==> src/rtl/calc_pkg.sv <==
// Shared types and constants for the calculator operand sequencer.
package calc_pkg;

    localparam int unsigned BCD_W      = 13;
    localparam int unsigned BIN_W      = 11;
    localparam int unsigned MAX_DIGITS = 3;
    localparam int unsigned DIGIT_W    = 4;
    localparam int unsigned CNT_W      = 2;
    localparam int unsigned WAIT_W     = 3;

    typedef enum logic [2:0] {
        ENTRY_A,
        CONV_A,
        ENTRY_B,
        CONV_B,
        HOLD
    } seq_state_t;

    // Keypad events, encoded in ascending priority order.
    typedef enum logic [2:0] {
        EV_NONE,
        EV_DIGIT,
        EV_SIGN,
        EV_ENTER,
        EV_CLEAR
    } key_evt_t;

    function automatic key_evt_t pick_event(input logic clr, input logic ent,
                                            input logic sgn, input logic dig);
        if (clr) return EV_CLEAR;
        if (ent) return EV_ENTER;
        if (sgn) return EV_SIGN;
        if (dig) return EV_DIGIT;
        return EV_NONE;
    endfunction

endpackage

==> src/rtl/calc_operand_sequencer_bcd_entry_reg.sv <==
// Signed 3-digit BCD entry register: digit shift, sign toggle, digit count, overflow flag.
// CALC_DIGIT_OVF_EN: drop a 4th digit and raise a sticky overflow instead of rolling it in.
module bcd_entry_reg
    import calc_pkg::*;
(
    input  logic               clk_i,
    input  logic               reset_i,
    input  logic               entry_clr_i,
    input  logic               ovf_clr_i,
    input  logic               digit_en_i,
    input  logic [DIGIT_W-1:0] digit_i,
    input  logic               sign_en_i,
    output logic [BCD_W-1:0]   entry_o,
    output logic               ovf_o
);

    localparam int unsigned MAG_W = BCD_W - 1;

    logic [BCD_W-1:0] entry_q, entry_d;
    logic [CNT_W-1:0] count_q, count_d;
    logic             ovf_q, ovf_d;

    always_comb begin
        entry_d = entry_q;
        count_d = count_q;
        ovf_d   = ovf_q;
        if (entry_clr_i) begin
            entry_d = '0;
            count_d = '0;
        end else if (sign_en_i) begin
            entry_d[BCD_W-1] = ~entry_q[BCD_W-1];
        end else if (digit_en_i && (digit_i <= DIGIT_W'(9))) begin
`ifdef CALC_DIGIT_OVF_EN
            if (count_q == CNT_W'(MAX_DIGITS)) begin
                ovf_d = 1'b1;
            end else begin
                entry_d[MAG_W-1:0] = {entry_q[MAG_W-DIGIT_W-1:0], digit_i};
                count_d            = count_q + CNT_W'(1);
            end
`else
            // Roll-in: the most-significant digit falls off the top.
            entry_d[MAG_W-1:0] = {entry_q[MAG_W-DIGIT_W-1:0], digit_i};
            if (count_q != CNT_W'(MAX_DIGITS)) begin
                count_d = count_q + CNT_W'(1);
            end
`endif
        end
        if (ovf_clr_i) begin
            ovf_d = 1'b0;
        end
    end

    always_ff @(posedge clk_i) begin
        if (reset_i) begin
            entry_q <= '0;
            count_q <= '0;
            ovf_q   <= 1'b0;
        end else begin
            entry_q <= entry_d;
            count_q <= count_d;
            ovf_q   <= ovf_d;
        end
    end

    assign entry_o = entry_q;
    assign ovf_o   = ovf_q;

endmodule

==> src/rtl/calc_operand_sequencer.sv <==
// Collects two signed BCD operands, converts each through the external converter, hands both to the ALU.
// Optional CALC_DIGIT_OVF_EN selects digit-overflow detection in the entry register.
module calc_operand_sequencer
    import calc_pkg::*;
#(
    parameter int unsigned CONV_WAIT = 1
) (
    input  logic               clk,
    input  logic               reset,
    input  logic               digit_valid,
    input  logic [DIGIT_W-1:0] digit,
    input  logic               sign_toggle,
    input  logic               enter,
    input  logic               clear,
    output logic [BCD_W-1:0]   conv_operand,
    input  logic [BIN_W-1:0]   conv_result,
    output logic [BCD_W-1:0]   entry_bcd,
    output logic [BIN_W-1:0]   op_a,
    output logic [BIN_W-1:0]   op_b,
    output logic               operands_valid,
    input  logic               operands_ready,
    output logic               busy,
    output logic               entry_ovf
);

    seq_state_t        state_q, state_d;
    logic [WAIT_W-1:0] wait_q, wait_d;
    logic [BIN_W-1:0]  op_a_q, op_a_d, op_b_q, op_b_d;
    logic              valid_q, busy_q;

    key_evt_t          evt;
    logic              in_entry, in_conv, conv_done, leave_hold;
    logic [BCD_W-1:0]  entry_q;
    logic [BIN_W-1:0]  conv_val;

    assign evt        = pick_event(clear, enter, sign_toggle, digit_valid);
    assign in_entry   = (state_q == ENTRY_A) || (state_q == ENTRY_B);
    assign in_conv    = (state_q == CONV_A) || (state_q == CONV_B);
    assign conv_done  = in_conv && (wait_q == WAIT_W'(CONV_WAIT - 1));
    assign leave_hold = (state_q == HOLD) && operands_ready;
    // A zero magnitude is always +0, whatever sign the converter reports.
    assign conv_val   = (entry_q[BCD_W-2:0] == '0) ? '0 : conv_result;

    bcd_entry_reg u_entry (
        .clk_i       (clk),
        .reset_i     (reset),
        .entry_clr_i (clear | conv_done),
        .ovf_clr_i   (clear | leave_hold),
        .digit_en_i  (in_entry && (evt == EV_DIGIT)),
        .digit_i     (digit),
        .sign_en_i   (in_entry && (evt == EV_SIGN)),
        .entry_o     (entry_q),
        .ovf_o       (entry_ovf)
    );

    always_comb begin
        state_d = state_q;
        wait_d  = wait_q;
        op_a_d  = op_a_q;
        op_b_d  = op_b_q;
        case (state_q)
            ENTRY_A: if (evt == EV_ENTER) state_d = CONV_A;
            CONV_A: begin
                if (conv_done) begin
                    op_a_d  = conv_val;
                    wait_d  = '0;
                    state_d = ENTRY_B;
                end else begin
                    wait_d = wait_q + WAIT_W'(1);
                end
            end
            ENTRY_B: if (evt == EV_ENTER) state_d = CONV_B;
            CONV_B: begin
                if (conv_done) begin
                    op_b_d  = conv_val;
                    wait_d  = '0;
                    state_d = HOLD;
                end else begin
                    wait_d = wait_q + WAIT_W'(1);
                end
            end
            HOLD:    if (operands_ready) state_d = ENTRY_A;
            default: state_d = ENTRY_A;
        endcase
        // Clear overrides everything and discards any partial conversion.
        if (clear) begin
            state_d = ENTRY_A;
            wait_d  = '0;
            op_a_d  = '0;
            op_b_d  = '0;
        end
    end

    always_ff @(posedge clk) begin
        if (reset) begin
            state_q <= ENTRY_A;
            wait_q  <= '0;
            op_a_q  <= '0;
            op_b_q  <= '0;
            valid_q <= 1'b0;
            busy_q  <= 1'b0;
        end else begin
            state_q <= state_d;
            wait_q  <= wait_d;
            op_a_q  <= op_a_d;
            op_b_q  <= op_b_d;
            valid_q <= (state_d == HOLD);
            busy_q  <= (state_d == CONV_A) || (state_d == CONV_B) || (state_d == HOLD);
        end
    end

    assign conv_operand   = entry_q;
    assign entry_bcd      = entry_q;
    assign op_a           = op_a_q;
    assign op_b           = op_b_q;
    assign operands_valid = valid_q;
    assign busy           = busy_q;

endmodule

==> config.mk <==
export PLATFORM = ihp-sg13g2
export DESIGN_NAME = calc_operand_sequencer
export DESIGN_NICKNAME = d
export VERILOG_FILES = /design/src/rtl/calc_pkg.sv /design/src/rtl/calc_operand_sequencer_bcd_entry_reg.sv /design/src/rtl/calc_operand_sequencer.sv
export SDC_FILE = /design/constraint.sdc
export NUM_CORES = 1
export LEC_CHECK = 0
export ABC_AREA = 1
export BUFFER_PORTS_ARGS = -buffer_cell sg13g2_buf_2
export CAP_MARGIN = 20
export CORE_AREA = 20 20 179 119
export DETAILED_ROUTE_END_ITERATION = 16
export DIE_AREA = 0 0 199 139
export SLEW_MARGIN = 15
export SYNTH_ARGS = -nofsm -noshare
export SYNTH_HDL_FRONTEND = slang
export SYNTH_HIERARCHICAL = 1
export SYNTH_SLANG_ARGS = --single-unit
==> constraint.sdc <==
create_clock -name clk -period 1.1 [get_ports clk]
set_input_delay 0.11 -clock clk [delete_from_list [all_inputs] [get_ports clk]]
set_output_delay 0.11 -clock clk [all_outputs]
set_load 0.05 [all_outputs]
==> results.yml, run 1 <==
sta:
  fin_crit_sh_pct: 100
  drv_fanout: 0
  clock_skew_ps: 2.35
  fin_crit_ps: 1100
  setup_violations: 1
  finalHoldViolCount: 0
  clock.fmax_ghz: 0.907
  final.setup.tns_ps: -2.98
  slew_violations: 0
  worstMarginPinSlew_ps: 228
  worst_slack_ps: -2.98
  maxSlewHeadroom_pct: 90.9
  rsz0062_at_grt: "true"
floorplanning:
  io_pins: 73
  start_util_pct: 29.6
  dieWidth_um: 199
  fp.coreArea_um2: 15000
  tap_cells: 0
  die_h_um: 139
  fp-row-count: 25
  die_area_um2: 27700
clock_tree:
  insertion_delay_ps: 170
  cts_max_path_buffers: 2
  cts_sinks: 42
  hold_buffers: 0
  cts_tree: "done"
  clk_pin_slew_ps: 30
  cts-root-buf: "buf_8"
  tritoncts.num_buffers: 9
  cts_max_level: 3
critical_path:
  worstPathArrival_ps: 1160
  crit_type: "reg -> reg"
  cp_slowest_stage_delay_ps: 200
  reg2reg_from: "state_q[2]$_SDFF_PP0_"
  r2r-end: "u_entry/entry_o[10]$_SDFFE_PP0P_"
  critPathBufInv: 3
  reg2reg_depth: 9
  critPathTopFamily: "simple AND/OR/NAND/NOR gates"
  cp_cell_sequence: "inv_2 > nand3_1 > buf_2 > nor3_2 > nand2b_2 > nor2_2 > buf_8 > nor2_2 > nor3_2"
  timing.critical_path.from: "state_q[2]$_SDFF_PP0_"
  cp-start-kind: "flip-flop"
  critical_path_required_ps: 1150
  slowest_stage: "dfrbpq_2"
  worstSetupEndpoint: "u_entry/entry_o[10]$_SDFFE_PP0P_"
  reg2reg_slack_ps: -3
  crit_path_end_kind: "flip-flop"
  path_depth: 9
  worstPathMaxFanout: 8
layout:
  syn2layout_area_growth_pct: 27.0
  fin_nets: 412
  post-route-util_pct: 37.6
  n_antenna_cell: 0
  final_area_um2: 5630
  fillers: 967
  layout-drive-gt1-share_pct: 50.6
global_routing:
  overflow: 0
  grt_max_degree: 9
  grt_use_total_pct: 4.63
  grt_pass1_wl_um: 14200
  antenna_found_initial: 0
  first_global_vias: 2089
route:
  drtIter0Drc: 79
  num_vias: 1893
  wirelength_um: 9310
  routedWlPerCell_um: 23.6
  route.detailed.drc: 0
  first_pass_iters: 4
  drt-vias-per-instance: 4.79
  ant_nets: 0
synth:
  syn_area_per_cell_um2: 17.2
  syn_area_um2: 4440
  synthCells: 258
  yosysWarnings: 4
status:
  violations: "setup timing"
  status: "complete, but fails checks"
power_and_ir_drop:
  combinationalPowerShare_pct: 7.5
  p_sw_share_pct: 17.4
  power.density_nw_per_um2: 603
  power.switching_uw: 592
  finalPower_uw: 3400
  intPower_uw: 2800
  power.leakage_uw: 0.616
  clkPwrFrac_pct: 30.9
  power.share.sequential_pct: 61.7
  vdd_drop_max_mv: 4.76
placed_design:
  dpl-instance-area_um2: 5250
  port_buffers: 71
  gp_congestion: 0.470
  hpwl_um: 7410
job:
  cap_viol_max_count: 0
worst_hold_path:
  hp-class: "in -> reg"
==> repair_timing <==
action,in CTS,in global routing
setup buffers,1,10
setup endpoints to repair,8,17
gates resized for setup,1,8
endpoints found under the hold margin,0,0
pin swaps,1,7
==> state kept, by name, indices dropped and copies added (netlist names) <==
name,count
state_q,3
op_a,11
busy,1
wait_q,3
op_b,11
u_entry/entry_o,13
==> worst min path at each step <==
stage	end	depth (start not counted)	startpoint	slack [ps]
floorplan	op_a[2]$_SDFFE_PP0P_	2	conv_result[2]	220
global placement	wait_q[1]$_SDFFE_PP0P_	2	wait_q[1]$_SDFFE_PP0P_	300
detailed placement	wait_q[1]$_SDFFE_PP0P_	2	wait_q[1]$_SDFFE_PP0P_	310
CTS	op_b[5]$_SDFFE_PP0P_	3	conv_result[5]	130
global route	op_b[2]$_SDFFE_PP0P_	3	conv_result[2]	130
finish	op_b[9]$_SDFFE_PP0P_	3	conv_result[9]	140
==> layer usage <==
metal   routed length [um]  vias to the layer above  track usage (%)
Metal1                   -                     1066                -
Metal2                5450                      813             11.9
Metal3                3820                       14             7.18
Metal4                  46                        0                0
Metal5                   0                        -                0
==> layout make-up <==
class                           count  area, um^2  share of cell area [%]
Sequential cell                    42        2060                    36.6
Multi-Input combinational cell    173        1900                    33.8
Timing Repair Buffer              109        1030                    18.3
Tie cell                           43         312                    5.54
Clock buffer                       10         220                    3.90
Inverter                           12        72.6                    1.29
Clock inverter                      6        32.7                   0.580
==> placed cells by master (no fill, tap or decap), drive strengths merged <==
cell	count
inv	18
nor2	49
and2	1
tiehi	42
a21oi	27
nor3	26
tielo	1
buf	119
nand2b	25
nand3b	1
a21o	1
dfrbpq	42
o21ai	3
nand3	5
nor2b	1
nand2	34
==> power groups by stage <==
stage / sequential, uW / clock, uW / combinational, uW
2_1_floorplan: 2140 / 0 / 151
3_3_place_gp: 2110 / 0 / 240
3_5_place_dp: 2110 / 0 / 242
4_1_cts: 2090 / 1080 / 244
5_1_grt: 2090 / 1150 / 278
6_report: 2090 / 1050 / 253
==> through the flow <==
step                std cells  hold WS, ps  worst slack, ps
floorplan                 298          222             56.9
global placement          368          301             46.7
detailed placement        368          306            -31.3
CTS                       385          129             19.2
global route              395          129            -64.4
finish                    395          139            -2.98
==> tightest hold or removal path, stage by stage <==
cell,delay (ps)
buf_2,80
a21oi_2,70
nor2_1,30
Power figures use the tool's default switching activity.
==> run 2: changes to the inputs <==
Settings changed: PLACE_DENSITY_LB_ADDON from default to 0.15.
==> results.yml, run 2 (synthesis results as in run 1) <==
route:
  route.metal4.wl_um: 4
  wl_metal2_um: 4700
  drtIter0Drc: 69
  num_vias: 1845
  drt-vias-per-instance: 4.72
  ant_nets: 0
  first_pass_iters: 4
  routedWlPerCell_um: 22.7
  wl_metal3_um: 4170
  route.detailed.drc: 0
  wirelength_um: 8870
sta:
  setup_violations: 0
  fin_crit_sh_pct: 92.2
  maxSlewHeadroom_pct: 90.2
  final.setup.tns_ps: 0
  drv_fanout: 0
  clock_skew_ps: 2.93
  worst_slack_ps: 85.9
  worstMarginPinSlew_ps: 245
  clock.fmax_ghz: 0.986
  finalHoldViolCount: 0
  fin_crit_ps: 1010
  slew_violations: 0
power_and_ir_drop:
  intPower_uw: 2800
  p_sw_share_pct: 17.4
  vdd_drop_max_mv: 3.53
  clkPwrFrac_pct: 30.9
  power.switching_uw: 591
  power.share.sequential_pct: 61.7
  power.density_nw_per_um2: 604
  combinationalPowerShare_pct: 7.4
  power.leakage_uw: 0.611
  finalPower_uw: 3390
global_routing:
  antenna_found_initial: 0
  overflow: 0
  grt_max_degree: 9
  first_global_vias: 2092
  grt_use_total_pct: 4.50
  grt_pass1_wl_um: 13600
layout:
  n_antenna_cell: 0
  final_common_cell: "buf_2"
  layout-drive-gt1-share_pct: 51.7
  fillers: 998
  layout_common_cells: "buf_2, tiehi, dfrbpq_1"
  seqCellArea_um2: 2060
  largest_reg_flops: 13
  syn2layout_area_growth_pct: 26.7
  multi_input_area_um2: 1930
  fin_nets: 408
critical_path:
  reg2reg_depth: 8
  worstPathArrival_ps: 1070
  cp-start-kind: "flip-flop"
  crit_path_end_kind: "flip-flop"
  crit_type: "reg -> reg"
  critical_path_required_ps: 1150
  worstPathMaxFanout: 8
clock_tree:
  cts_max_path_buffers: 2
  tritoncts.num_buffers: 9
  cts_sinks: 42
  cts_tree: "done"
  insertion_delay_ps: 170
  cts-root-buf: "buf_8"
  cts_max_level: 3
  hold_buffers: 0
  clk_pin_slew_ps: 30
floorplanning:
  fp.coreArea_um2: 15000
  die_area_um2: 27700
  io_pins: 73
  die_h_um: 139
  tap_cells: 0
  start_util_pct: 29.6
  fp-row-count: 25
  dieWidth_um: 199
status:
  status: "finished clean"
placed_design:
  hpwl_um: 7260
  gp_congestion: 0.473
  port_buffers: 71
  dpl_worst_slack_ps: 55.1
worst_hold_path:
  min_path_cells: 3
  hp-class: "in -> reg"
job:
  cap_viol_max_count: 0
## run 2: cell count changes in the layout (fill, tap and decap cells not counted), sizes merged
cell  change
buf       -4
## run 2: worst paths after layout
path	from	end	slack, ps
worst max-delay path	state_q[0]$_SDFF_PP0_	u_entry/entry_o[5]$_SDFFE_PP0P_	90
worst min-delay path	conv_result[8]	op_a[8]$_SDFFE_PP0P_	140
worst max register to register	state_q[0]$_SDFF_PP0_	u_entry/entry_o[5]$_SDFFE_PP0P_	90
worst min register to register	wait_q[1]$_SDFFE_PP0P_	wait_q[1]$_SDFFE_PP0P_	310
## run 2: timing repair
| item | 4_1_cts | 5_1_grt |
|---|---|---|
| setup endpoints to repair | 0 | 10 |
| gates resized for setup | 0 | 11 |
| setup buffers | 0 | 4 |
## run 2: stage by stage
step / util, % / area (um^2) / hold WS (ps) / instances
2_1_floorplan: - / 4730 / 222 / 298
3_3_place_gp: 35.3 / 5280 / 305 / 371
3_5_place_dp: 35.3 / 5280 / 305 / 371
4_1_cts: 37.0 / 5530 / 124 / 387
5_1_grt: 37.6 / 5620 / 121 / 391
6_report: 37.6 / 5620 / 139 / 391
## run 2: critical path, cell delays in order (launching register included)
cell and delay (ps):
dfrbpq_2 190, inv_4 30, nand3_1 130, nor2_2 90, nand2b_2 100, nor2_2 120
buf_8 120, nor2_2 40, nor3_2 80
## run 2: power by group through the flow
stage | registers (uW) | logic (uW) | clock network [uW]
3_5_place_dp | 2110 | 246 | 0
3_3_place_gp | 2110 | 246 | 0
4_1_cts | 2090 | 246 | 1090
5_1_grt | 2090 | 276 | 1150
6_report | 2090 | 250 | 1050
2_1_floorplan | 2140 | 151 | 0
## run 2: area by class of cell
class / count / share of cell area (%)
clock buffer: 10 / 3.90
clock inverter: 6 / 0.581
inverter: 12 / 1.29
multi-input combinational: 173 / 34.3
sequential: 42 / 36.7
tie: 43 / 5.55
timing repair buffer: 105 / 17.7
## run 2: per-layer routing
metal	part of all wire, %	global-route usage, %	vias up
Metal5	0	0	-
Metal4	0.045	0	0
Metal3	47	8.18	2
Metal2	53	10.0	778
Metal1	-	-	1065
==> run 3: changes to the inputs <==
==> constraint.sdc (replaced) <==
create_clock -name clk -period 1.1 [get_ports clk]
set_input_delay 0.055 -clock clk [delete_from_list [all_inputs] [get_ports clk]]
set_output_delay 0.055 -clock clk [all_outputs]
set_load 0.05 [all_outputs]
==> results.yml, run 3 (synthesis results as in run 1) <==
sta:
  maxSlewHeadroom_pct: 92.4
  clock.fmax_ghz: 0.982
  finalHoldViolCount: 0
  slew_violations: 0
  fin_crit_ps: 1020
  clock_skew_ps: 3.32
  worst_slack_ps: 81.9
  worstMarginPinSlew_ps: 190
  drv_fanout: 0
  setup_violations: 0
  hold_slack_ps: 82.1
  fin_crit_sh_pct: 92.6
layout:
  layout_common_cells: "buf_2, tiehi, dfrbpq_1"
  largest_reg_flops: 13
  layout-drive-gt1-share_pct: 49.1
  syn2layout_area_growth_pct: 25.6
  final_area_um2: 5570
  n_antenna_cell: 0
  final_common_cell: "buf_2"
  fin_nets: 410
worst_hold_path:
  min-delay-start: "conv_result[8]"
  hp-class: "in -> reg"
placed_design:
  hpwl_um: 7290
  gp_congestion: 0.473
  dpl_worst_slack_ps: 45.8
  port_buffers: 71
  dpl-instance-area_um2: 5270
power_and_ir_drop:
  power.leakage_uw: 0.612
  vdd_drop_max_mv: 7.06
  power.density_nw_per_um2: 612
  finalPower_uw: 3410
route:
  drt-vias-per-instance: 4.80
  ant_nets: 0
  wl_metal2_um: 5020
  route.metal4.wl_um: 6
  wl_metal3_um: 4130
  first_pass_iters: 4
  num_vias: 1887
  route.detailed.drc: 0
  routedWlPerCell_um: 23.3
  drtIter0Drc: 92
  wirelength_um: 9160
status:
  status: "finished clean"
clock_tree:
  cts_max_path_buffers: 2
  cts_max_level: 3
  cts-root-buf: "buf_8"
  clk_pin_slew_ps: 30
  cts_sinks: 42
  tritoncts.num_buffers: 9
  cts_tree: "done"
  hold_buffers: 0
  insertion_delay_ps: 180
global_routing:
  antenna_found_initial: 0
  overflow: 0
  grt_use_total_pct: 4.61
  grt_max_degree: 9
  grt_pass1_wl_um: 14000
  first_global_vias: 2144
critical_path:
  timing.critical_path.from: "state_q[2]$_SDFF_PP0_"
  cp-start-kind: "flip-flop"
  crit_path_end_kind: "flip-flop"
  worstPathMaxFanout: 8
  worstPathArrival_ps: 1070
  critical_path_required_ps: 1150
  crit_type: "reg -> reg"
  reg2reg_from: "state_q[2]$_SDFF_PP0_"
floorplanning:
  start_util_pct: 29.6
  die_h_um: 139
  fp.coreArea_um2: 15000
  fp-row-count: 25
  dieWidth_um: 199
  die_area_um2: 27700
  tap_cells: 0
  io_pins: 73
job:
  cap_viol_max_count: 0
## run 3: where the power goes
group	internal (uW)	switching, uW
registers	2090	5.41
clock network	628	442
logic	83.0	165
total	2800	613
## run 3: critical path, stage by stage (launching register included)
cell      delay [ps]
dfrbpq_2         200
inv_1             50
nand3_1          120
nor3_2           100
nand2b_2         130
buf_2            130
nor3_1            70
nor3_2            90
## run 3: through the flow
stage | utilization, % | cells | TNS [ps]
2_1_floorplan | - | 298 | 0
3_3_place_gp | 35.2 | 372 | 0
3_5_place_dp | 35.2 | 372 | 0
4_1_cts | 36.9 | 388 | 0
5_1_grt | 37.2 | 393 | -27.9
6_report | 37.2 | 393 | 0
## run 3: final cells by class
| type | count | area [um^2] |
|---|---|---|
| fillers | 997 | 9400 |
| clock buffers | 10 | 220 |
| multi-input cells | 173 | 1900 |
| tie cells | 43 | 312 |
| repair buffers | 107 | 982 |
| inverters | 12 | 70.8 |
| clock inverters | 6 | 32.7 |
| flip-flops and latches | 42 | 2060 |
## run 3: final timing paths
path,cells past startpoint,slack [ps],to
setup / recovery,7,80,u_entry/entry_o[9]$_SDFFE_PP0P_
hold / removal,3,80,op_a[8]$_SDFFE_PP0P_
setup reg to reg,7,80,u_entry/entry_o[9]$_SDFFE_PP0P_
hold reg to reg,2,310,state_q[1]$_SDFF_PP0_
## run 3: timing repair
action | 4_1_cts | 5_1_grt
endpoints found under the hold margin | 0 | 0
setup buffers | 0 | 5
resized for setup | 0 | 2
endpoints found under the setup margin | 0 | 15
## run 3: per-layer routing
metal,up-vias,track usage (%),part of all wire (%)
Metal2,819,10.9,55
Metal1,1065,-,-
Metal3,3,7.84,45
Metal4,0,0,0.066
Metal5,-,0,0
